==> src/rtl/pwm_pkg.sv <==
// Shared definitions for the PWM profile controller: sequencer states,
// 50 MHz timing defaults and the pulse-width clamp.
package pwm_pkg;

  typedef enum logic {
    IDLE = 1'b0,
    RUN  = 1'b1
  } seq_state_e;

  localparam int PERIOD_20MS = 1000000;
  localparam int PW_NEUTRAL  = 75000;
  localparam int PW_MIN      = 50000;
  localparam int PW_MAX      = 100000;

  // Wide enough for any practical counter width; callers cast in and out.
  localparam int CLAMP_W = 64;
  typedef logic [CLAMP_W-1:0] clamp_t;

  function automatic clamp_t clampPw(input clamp_t pw, input clamp_t lo, input clamp_t hi);
    clamp_t r;
    r = pw;
    if (pw < lo) begin
      r = lo;
    end else if (pw > hi) begin
      r = hi;
    end
    return r;
  endfunction

endpackage

==> src/rtl/pwm_channel.sv <==
// One PWM output: latches its target width at the frame boundary and
// drives a registered compare against the shared frame counter.
module pwm_channel
  import pwm_pkg::*;
#(
  parameter int CNT_W   = 32,
  parameter int NEUTRAL = PW_NEUTRAL
) (
  input  logic             clock,
  input  logic             reset,
  input  logic [CNT_W-1:0] frame_cnt,
  input  logic             frame_end,
  input  logic [CNT_W-1:0] target_pw,
  output logic             signal
);

  logic [CNT_W-1:0] pw_l_q, pw_l_d;
  logic             signal_q, signal_d;

  // Width only changes on the last clock of a frame, so a pulse in flight
  // is never cut short or stretched.
  always_comb begin
    pw_l_d   = frame_end ? target_pw : pw_l_q;
    signal_d = (frame_cnt < pw_l_q);
  end

  always_ff @(posedge clock) begin
    if (reset) begin
      pw_l_q   <= CNT_W'(NEUTRAL);
      signal_q <= 1'b0;
    end else begin
      pw_l_q   <= pw_l_d;
      signal_q <= signal_d;
    end
  end

  assign signal = signal_q;

endmodule

==> src/rtl/pwm_profile_controller.sv <==
// Multi-channel servo/ESC driver: plays a STEPS-long pulse-width profile on
// start, then falls back to NEUTRAL. All channels share one frame counter.
module pwm_profile_controller
  import pwm_pkg::*;
#(
  parameter int CHANNELS = 2,
  parameter int CNT_W    = 32,
  parameter int PERIOD   = PERIOD_20MS,
  parameter int NEUTRAL  = PW_NEUTRAL,
  parameter int MIN_PW   = PW_MIN,
  parameter int MAX_PW   = PW_MAX,
  parameter int STEPS    = 3,
  localparam int IDX_W   = (STEPS > 1) ? $clog2(STEPS) : 1
) (
  input  logic                   clock,
  input  logic                   reset,
  input  logic                   start,
  input  logic                   abort,
  input  logic [STEPS*CNT_W-1:0] step_pw,
  input  logic [STEPS*CNT_W-1:0] step_len,
  input  logic [CHANNELS-1:0]    ch_enable,
  output logic [CHANNELS-1:0]    signal,
  output logic                   busy,
  output logic                   done,
  output logic [IDX_W-1:0]       step_idx
);

  localparam logic [CNT_W-1:0] PERIOD_M1 = CNT_W'(PERIOD - 1);
  localparam logic [IDX_W-1:0] LAST_STEP = IDX_W'(STEPS - 1);

  logic [CNT_W-1:0] frame_cnt_q, frame_cnt_d;
  logic             frame_end;

  seq_state_e       state_q;
  logic [IDX_W-1:0] step_idx_q;
  logic [CNT_W-1:0] step_cnt_q;
  logic             busy_q, done_q;

  logic [CNT_W-1:0] cur_pw, cur_len, cur_len_m1, run_pw;
  logic             step_last_clk;

  always_comb begin
    frame_end   = (frame_cnt_q == PERIOD_M1);
    frame_cnt_d = frame_end ? '0 : frame_cnt_q + CNT_W'(1);
  end

  always_ff @(posedge clock) begin
    if (reset) begin
      frame_cnt_q <= '0;
    end else begin
      frame_cnt_q <= frame_cnt_d;
    end
  end

  // A zero duration is treated as one clock so every step is visited.
  always_comb begin
    cur_pw  = '0;
    cur_len = '0;
    for (int k = 0; k < STEPS; k++) begin
      if (step_idx_q == IDX_W'(k)) begin
        cur_pw  = step_pw[k*CNT_W +: CNT_W];
        cur_len = step_len[k*CNT_W +: CNT_W];
      end
    end
    cur_len_m1    = (cur_len == '0) ? '0 : cur_len - CNT_W'(1);
    step_last_clk = (step_cnt_q >= cur_len_m1);
    run_pw        = CNT_W'(clampPw(clamp_t'(cur_pw), clamp_t'(MIN_PW), clamp_t'(MAX_PW)));
  end

  // Durations are in clocks, not frames: a step shorter than a frame can
  // finish without ever being latched onto an output.
  always_ff @(posedge clock) begin
    if (reset) begin
      state_q    <= IDLE;
      step_idx_q <= '0;
      step_cnt_q <= '0;
      busy_q     <= 1'b0;
      done_q     <= 1'b0;
    end else begin
      done_q <= 1'b0;
      case (state_q)
        IDLE: begin
          if (start && !abort) begin
            state_q    <= RUN;
            step_idx_q <= '0;
            step_cnt_q <= '0;
            busy_q     <= 1'b1;
          end
        end
        RUN: begin
          if (abort) begin
            state_q    <= IDLE;
            step_idx_q <= '0;
            step_cnt_q <= '0;
            busy_q     <= 1'b0;
          end else if (step_last_clk) begin
            step_cnt_q <= '0;
            if (step_idx_q < LAST_STEP) begin
              step_idx_q <= step_idx_q + IDX_W'(1);
            end else begin
              state_q    <= IDLE;
              step_idx_q <= '0;
              busy_q     <= 1'b0;
              done_q     <= 1'b1;
            end
          end else begin
            step_cnt_q <= step_cnt_q + CNT_W'(1);
          end
        end
        default: state_q <= IDLE;
      endcase
    end
  end

  for (genvar c = 0; c < CHANNELS; c++) begin : g_ch
    logic [CNT_W-1:0] target_pw;

    assign target_pw = ((state_q == RUN) && ch_enable[c]) ? run_pw : CNT_W'(NEUTRAL);

    pwm_channel #(
      .CNT_W  (CNT_W),
      .NEUTRAL(NEUTRAL)
    ) u_ch (
      .clock    (clock),
      .reset    (reset),
      .frame_cnt(frame_cnt_q),
      .frame_end(frame_end),
      .target_pw(target_pw),
      .signal   (signal[c])
    );
  end

  assign busy     = busy_q;
  assign done     = done_q;
  assign step_idx = step_idx_q;

endmodule
==> config.mk <==
export PLATFORM = asap7
export DESIGN_NAME = pwm_profile_controller
export DESIGN_NICKNAME = d
export VERILOG_FILES = /design/src/rtl/pwm_pkg.sv /design/src/rtl/pwm_channel.sv /design/src/rtl/pwm_profile_controller.sv
export SDC_FILE = /design/constraint.sdc
export NUM_CORES = 1
export LEC_CHECK = 0
export BUFFER_PORTS_ARGS = -buffer_cell BUFx2_ASAP7_75t_R
export CORE_MARGIN = 1
export CORE_UTILIZATION = 55
export CORNER = BC
export CTS_CLUSTER_DIAMETER = 25
export DETAILED_ROUTE_END_ITERATION = 10
export GPL_TIMING_DRIVEN = 0
export PLACE_DENSITY = 0.77
export SYNTH_ARGS = -nofsm -noshare
export SYNTH_HDL_FRONTEND = slang
export SYNTH_HIERARCHICAL = 1
export SYNTH_MINIMUM_KEEP_SIZE = 0
export SYNTH_SLANG_ARGS = --single-unit
==> constraint.sdc <==
# times in ps, capacitances in fF
create_clock -name clock -period 501 [get_ports clock]
set_clock_uncertainty 20 [all_clocks]
set_input_delay 50.1 -clock clock [delete_from_list [all_inputs] [get_ports clock]]
set_output_delay 50.1 -clock clock [all_outputs]
set_load 1 [all_outputs]
==> flow_summary.ini, run 1 <==
[setup_path]
crit_buf_inv = 3
cp_slowest_stage_delay_ps = 52
critPathArrivalTime_ps = 533
cp_data_required_time_ps = 534
worstSetupStartpointType = flip-flop
crit_family = compound AO/OA/AOI/OAI gates
end_kind = flip-flop
cp_slowest_cell = DFFHQNx2
worstPathCellList = BUFx3, BUFx3, AND2x2, AO21x1, AO22x1, OR4x2, OR3x2, OR3x2, AO32x1, OA221x2, OA31x2, OA221x2, OA211x2, OA31x2, NOR2x2, BUFx6f, AND3x4
critPathMaxFanout = 10
critical_path_class = flip-flop to flip-flop

[synth]
synth-simple-area-share = 0.3257
netlist_instances = 1270
syn_area_per_cell_um2 = 0.1233
synth_comb_area_leader = simple AND/OR/NAND/NOR gates
ys_async_sr_fraction = 0
synth_top_cell_area_share = 0.2514
synth_area_leaders = DFFHQNx1 25%, NAND2x1 7.2%, AND2x2 6.0%, AO22x1 5.8%, OA211x2 5.7%
seq_area_frac_synth = 0.2514
synthXorXnorAreaFrac = 0.07040
synth.distinct_cells = 49
synth_compound_area_frac = 0.2861
ys_warn_count = 34
synth_area_leader_cell = DFFHQNx1
synth_area_um2 = 156.6
ys_seq_elements = 135
synthAdderAreaFrac = 0.01006
synth_top_flop_cell = DFFHQNx1

[grt]
grtUsagem4 = 0.04021
grt.total_usage = 0.1275
grt_pass1_vias = 12076
grt_first_pass_wirelength_um = 5910
grt_max_degree = 17
grt_busiest_layer = M3
m2_usage = 0.2439
overflow = 0
m3_usage = 0.2943

[floorplan]
core_um2 = 281.1
die-area_um2 = 356.1
num_io_pins = 204
die_w_um = 18.87
start_util = 0.5569
rows = 62
fp.dieH_um = 18.87

[pwr]
powerDensity_mw_per_mm2 = 5436
total_leakage_power_nw = 126.4
ir_worst_vdd_uv = 2598
total_power_mw = 1.002

[final_layout]
final_layout_size_suffix_gt1_frac = 0.4620
nFillCells = 1532
layout.cells.non_filler = 1678
utilization = 0.6556
n_antenna_cell = 0
final_common_cell = BUFx2
syn_to_final_growth_pct = 17.72
fin_nets = 1739
final_cell_mix = 252 x BUFx2, 134 x DFFHQNx1, 129 x NAND2x1

[routing]
drt_iter0_drc = 214
drt-wirelength-per-cell_um = 2.277
route.vias.total = 12865
drc_errors = 0
first_pass_iters = 3
antenna_left = 0
routed_wl_um = 3821
vias_per_cell = 7.667

[sta]
fmax_mhz = 1999
rsz0062_at_grt = true
fin_hold_ws_ps = 9.114
finalSetupTns_ps = 0
relSlewSlack = 0.8163
period_share = 0.9987
finalHoldViolCount = 0
tightest_slew_ps = 58.79
finalMaxSlewViolations = 0
fin_crit_ps = 500.3
setup_violations = 0

[cts]
htreeDepth = 4
worst_skew_pair.late_latency_ps = 64
clock_sinks = 135
cts_tree = built
cts_buffer_depth = 2
path_clk_slew_ps = 12
cts-root-buf = BUFx4
cts_buffers = 17

[placed_design]
place.gp.congestion = 0.5974
dpl.hpwl_um = 3161
io_buffers = 202
dp_cells = 1625

[worst_hold_path]
hp-class = input pin to flip-flop

[run]
max_cap_violations = 0

[status]
status = finished clean
-- kinds of logic (layout without fill, tap and decap cells) --
family,after synthesis,in the layout
buf+inv,138,393
simple gates,542,542
fa+ha+maj,12,12
compound gates,374,374
other cells,1,30
flops,135,135
xor+xnor,68,68
-- synthesized netlist by cell type (32+ instances only) --
cell	number
AO21x1	95
AO22x1	69
DFFHQNx1	135
OA21x2	32
BUFx2	46
INVx1	70
NAND2x1	129
AND2x2	108
OA211x2	77
OR3x1	60
AND3x1	56
OR2x2	57
OR4x1	32
-- flip-flops by register name, summed over array words and instances, names as in the netlist --
signal / cells
step_idx: 2
busy: 1
frame_cnt_q: 32
step_cnt_q: 32
g_ch.u_ch/pw_l_q: 64
done: 1
state_q: 1
g_ch.u_ch/signal: 2
-- worst reg2reg max path: cells and delay by family (launching register included) --
| kind | cells | stage delay (ps) |
|---|---|---|
| AOI/OAI and AO/OA | 8 | 185 |
| and+or+nand+nor | 6 | 165 |
| buffers and inverters | 3 | 70 |
| DFF | 1 | 52 |
-- cell type report --
| class | count | area, µm² | share of cell area |
|---|---|---|---|
| multi-input combinational | 996 | 108.9 | 0.5906 |
| sequential | 135 | 39.38 | 0.2137 |
| timing repair buffer | 223 | 16.49 | 0.08947 |
| buffer | 66 | 5.788 | 0.03141 |
| clock buffer | 21 | 4.184 | 0.02270 |
| tap | 124 | 3.616 | 0.01962 |
| inverter | 72 | 3.208 | 0.01740 |
| clock inverter | 11 | 1.473 | 0.007990 |
| tie | 30 | 1.312 | 0.007120 |
-- through the flow --
stage	setup WS [ps]	cell area (µm²)
2_1_floorplan	19.66	157.8
3_3_place_gp	-24.02	176.2
3_5_place_dp	-27.14	176.2
4_1_cts	-0.1993	183.1
5_1_grt	-7.917	184.3
6_report	0.6548	184.3
-- routing by layer --
| metal | vias up | wire length (µm) |
|---|---|---|
| M7 | - | 0 |
| M6 | 0 | 0 |
| M5 | 0 | 146 |
| M4 | 152 | 334 |
| M3 | 680 | 2059 |
| M2 | 6916 | 1280 |
| M1 | 5117 | - |
-- power by group --
part | switching [mW] | total, mW | internal, mW
registers | 0.00192 | 0.411 | 0.409
logic | 0.0694 | 0.155 | 0.0856
clock network | 0.187 | 0.436 | 0.249
-- worst paths after layout --
check	to	startpoint	slack [ps]	depth (start not counted)
setup / recovery	step_cnt_q[30]	step_idx[1]	0.7	17
hold / removal	busy	start	9	4
setup reg to reg	step_cnt_q[30]	step_idx[1]	0.7	17
hold reg to reg	busy	busy	25	1
-- repair_timing --
item | in CTS | in global routing
resized for setup | 16 | 6
endpoints found under the hold margin | 19 | 0
hold buffers | 4 | 0
setup buffers | 3 | 12
gates cloned | 1 | 1
pin swaps | 3 | 2
setup endpoints to repair | 31 | 30
Power figures use the tool's default switching activity.
==> run 2: changes to the inputs <==
MAX_ROUTING_LAYER = M5   (was unset)
==> run 2 against run 1 <==
Effect of this change: via count down 1.4%; setup slack about the same; global-route usage up 3.9 points; die area unchanged; combinational power about the same; count of clock-buffer cells in the layout unchanged; final area down 0.26%; routed wire length down 0.26%; critical path type unchanged; largest cell class unchanged; largest power group unchanged.
==> flow_summary.ini, run 2 (synthesis results as in run 1) <==
[worst_hold_path]
hp-start = start
hp-class = input pin to flip-flop
hold_end = busy
holdPathStages = 4

[setup_path]
reg2reg_depth = 17
crit_family = compound AO/OA/AOI/OAI gates
cp_slowest_stage_delay_ps = 52
worstPathCellList = BUFx3, BUFx3, AND2x2, AO21x1, AO22x1, OR4x2, OR3x2, OR3x2, AO32x1, OA221x2, OA31x2, OA221x2, OA211x2, OA31x2, NOR2x2, BUFx6f, AND3x4
cp_slowest_cell = DFFHQNx2
critical_path_class = flip-flop to flip-flop
end_kind = flip-flop
r2r_end = step_cnt_q[29]
critPathArrivalTime_ps = 533
rrSetupSlack_ps = 0.6
cp_data_required_time_ps = 534
crit_buf_inv = 3
reg2reg_from = step_idx[1]
critPathMaxFanout = 10
worstSetupStartpointType = flip-flop

[placed_design]
dpl.hpwl_um = 3161
io_buffers = 202
place.gp.congestion = 0.6684
dp_cells = 1625

[pwr]
ir_worst_vdd_uv = 2617
total_leakage_power_nw = 125.7
powerDensity_mw_per_mm2 = 5447

[floorplan]
core_um2 = 281.1
start_util = 0.5569
rows = 62
die-area_um2 = 356.1
num_io_pins = 204
die_w_um = 18.87
fp.dieH_um = 18.87

[status]
status = finished clean

[sta]
finalMaxSlewViolations = 0
fmax_mhz = 1999
fin_hold_ws_ps = 8.169
period_share = 0.9987
relSlewSlack = 0.8168
finalHoldViolCount = 0
finalSetupTns_ps = 0
rsz0062_at_grt = true
fin_crit_ps = 500.4
tightest_slew_ps = 58.64
setup_violations = 0

[routing]
drt_iter0_drc = 224
drc_errors = 0
routed_wl_um = 3811
drt-wirelength-per-cell_um = 2.278
antenna_left = 0
vias_per_cell = 7.585
route.vias.total = 12689
first_pass_iters = 4

[grt]
grt_pass1_vias = 12089
grt_max_degree = 17
overflow = 0
grt.total_usage = 0.1663
grt_first_pass_wirelength_um = 5901

[run]
max_cap_violations = 0

[final_layout]
n_antenna_cell = 0
max_flop_register = g_ch.u_ch/pw_l_q
utilization = 0.6539
final_layout_size_suffix_gt1_frac = 0.4609
largest_register_ffs = 64
largestRegisters = g_ch.u_ch/pw_l_q (64), frame_cnt_q (32), step_cnt_q (32)
final_common_cell = BUFx2
syn_to_final_growth_pct = 17.42
layout.cells.non_filler = 1673
fin_nets = 1734
final_cell_mix = 252 x BUFx2, 134 x DFFHQNx1, 129 x NAND2x1

[cts]
cts_buffer_depth = 2
worst_skew_pair.late_latency_ps = 64
cts_tree = built
clock_sinks = 135
htreeDepth = 4
path_clk_slew_ps = 13
cts_buffers = 17
cts-root-buf = BUFx4
run 2: cell count changes in the layout (fill, tap and decap cells not counted), sizes merged:
| cell | delta |
|---|---|
| BUF | -5 |
run 2: how the worst max path moves through the flow:
stage	startpoint	to	slack (ps)	depth (start not counted)
3_5_place_dp	start	step_cnt_q[31]	-27	15
4_1_cts	step_idx[1]	step_cnt_q[30]	-0.4	18
2_1_floorplan	start	step_cnt_q[31]	20	14
5_1_grt	step_idx[1]	step_cnt_q[28]	-8	18
3_3_place_gp	start	step_cnt_q[31]	-24	15
6_report	step_idx[1]	step_cnt_q[29]	0.6	17
run 2: area by class of cell:
type | instances | area [µm²]
Multi-Input combinational cell | 996 | 108.9
Fill cell | 1531 | 97.31
Sequential cell | 135 | 39.38
Timing Repair Buffer | 218 | 16.05
Buffer | 66 | 5.730
Clock buffer | 21 | 4.184
Tap cell | 124 | 3.616
Inverter | 72 | 3.208
Clock inverter | 11 | 1.473
Tie cell | 30 | 1.312
run 2: routing by layer:
| layer | wire length [µm] | GRT usage | vias up |
|---|---|---|---|
| M1 | - | - | 5106 |
| M3 | 2048 | 0.2928 | 660 |
| M6 | 0 | - | 0 |
| M7 | 0 | - | - |
| M5 | 152 | 0.03613 | 0 |
| M4 | 292 | 0.03411 | 152 |
| M2 | 1317 | 0.2508 | 6771 |
run 2: what timing repair did:
| item | in CTS | in global routing |
|---|---|---|
| hold endpoints to repair | 19 | 0 |
| setup buffers | 3 | 7 |
| pin swaps | 3 | 1 |
| cloned | 1 | 1 |
| endpoints found under the setup margin | 31 | 30 |
| resized for setup | 16 | 5 |
| hold buffers | 4 | 0 |
run 2: per-stage QoR:
step / instance area (µm²) / setup WS (ps) / power, mW
3_5_place_dp: 176.2 / -27.22 / 0.5724
6_report: 183.8 / 0.6369 / 1.001
3_3_place_gp: 176.2 / -24.10 / 0.5711
2_1_floorplan: 157.8 / 19.66 / 0.5247
4_1_cts: 183.1 / -0.3595 / 0.9988
5_1_grt: 183.8 / -7.738 / 1.022
run 2: power by group:
group / internal (mW) / leakage, nW / switching, mW
clock: 0.249 / 4.79 / 0.188
sequential: 0.409 / 21.6 / 0.00200
combinational: 0.0847 / 99.3 / 0.0688
run 2: worst reg2reg max path, stage by stage (launching register included):
cell      delay [ps]
DFFHQNx2          52
BUFx3             26
BUFx3             23
AND2x2            21
AO21x1            15
AO22x1            24
OR4x2             40
OR3x2             32
OR3x2             35
AO32x1            28
OA221x2           29
OA31x2            18
OA221x2           24
OA211x2           24
OA31x2            23
NOR2x2            16
BUFx6f            21
AND3x4            22
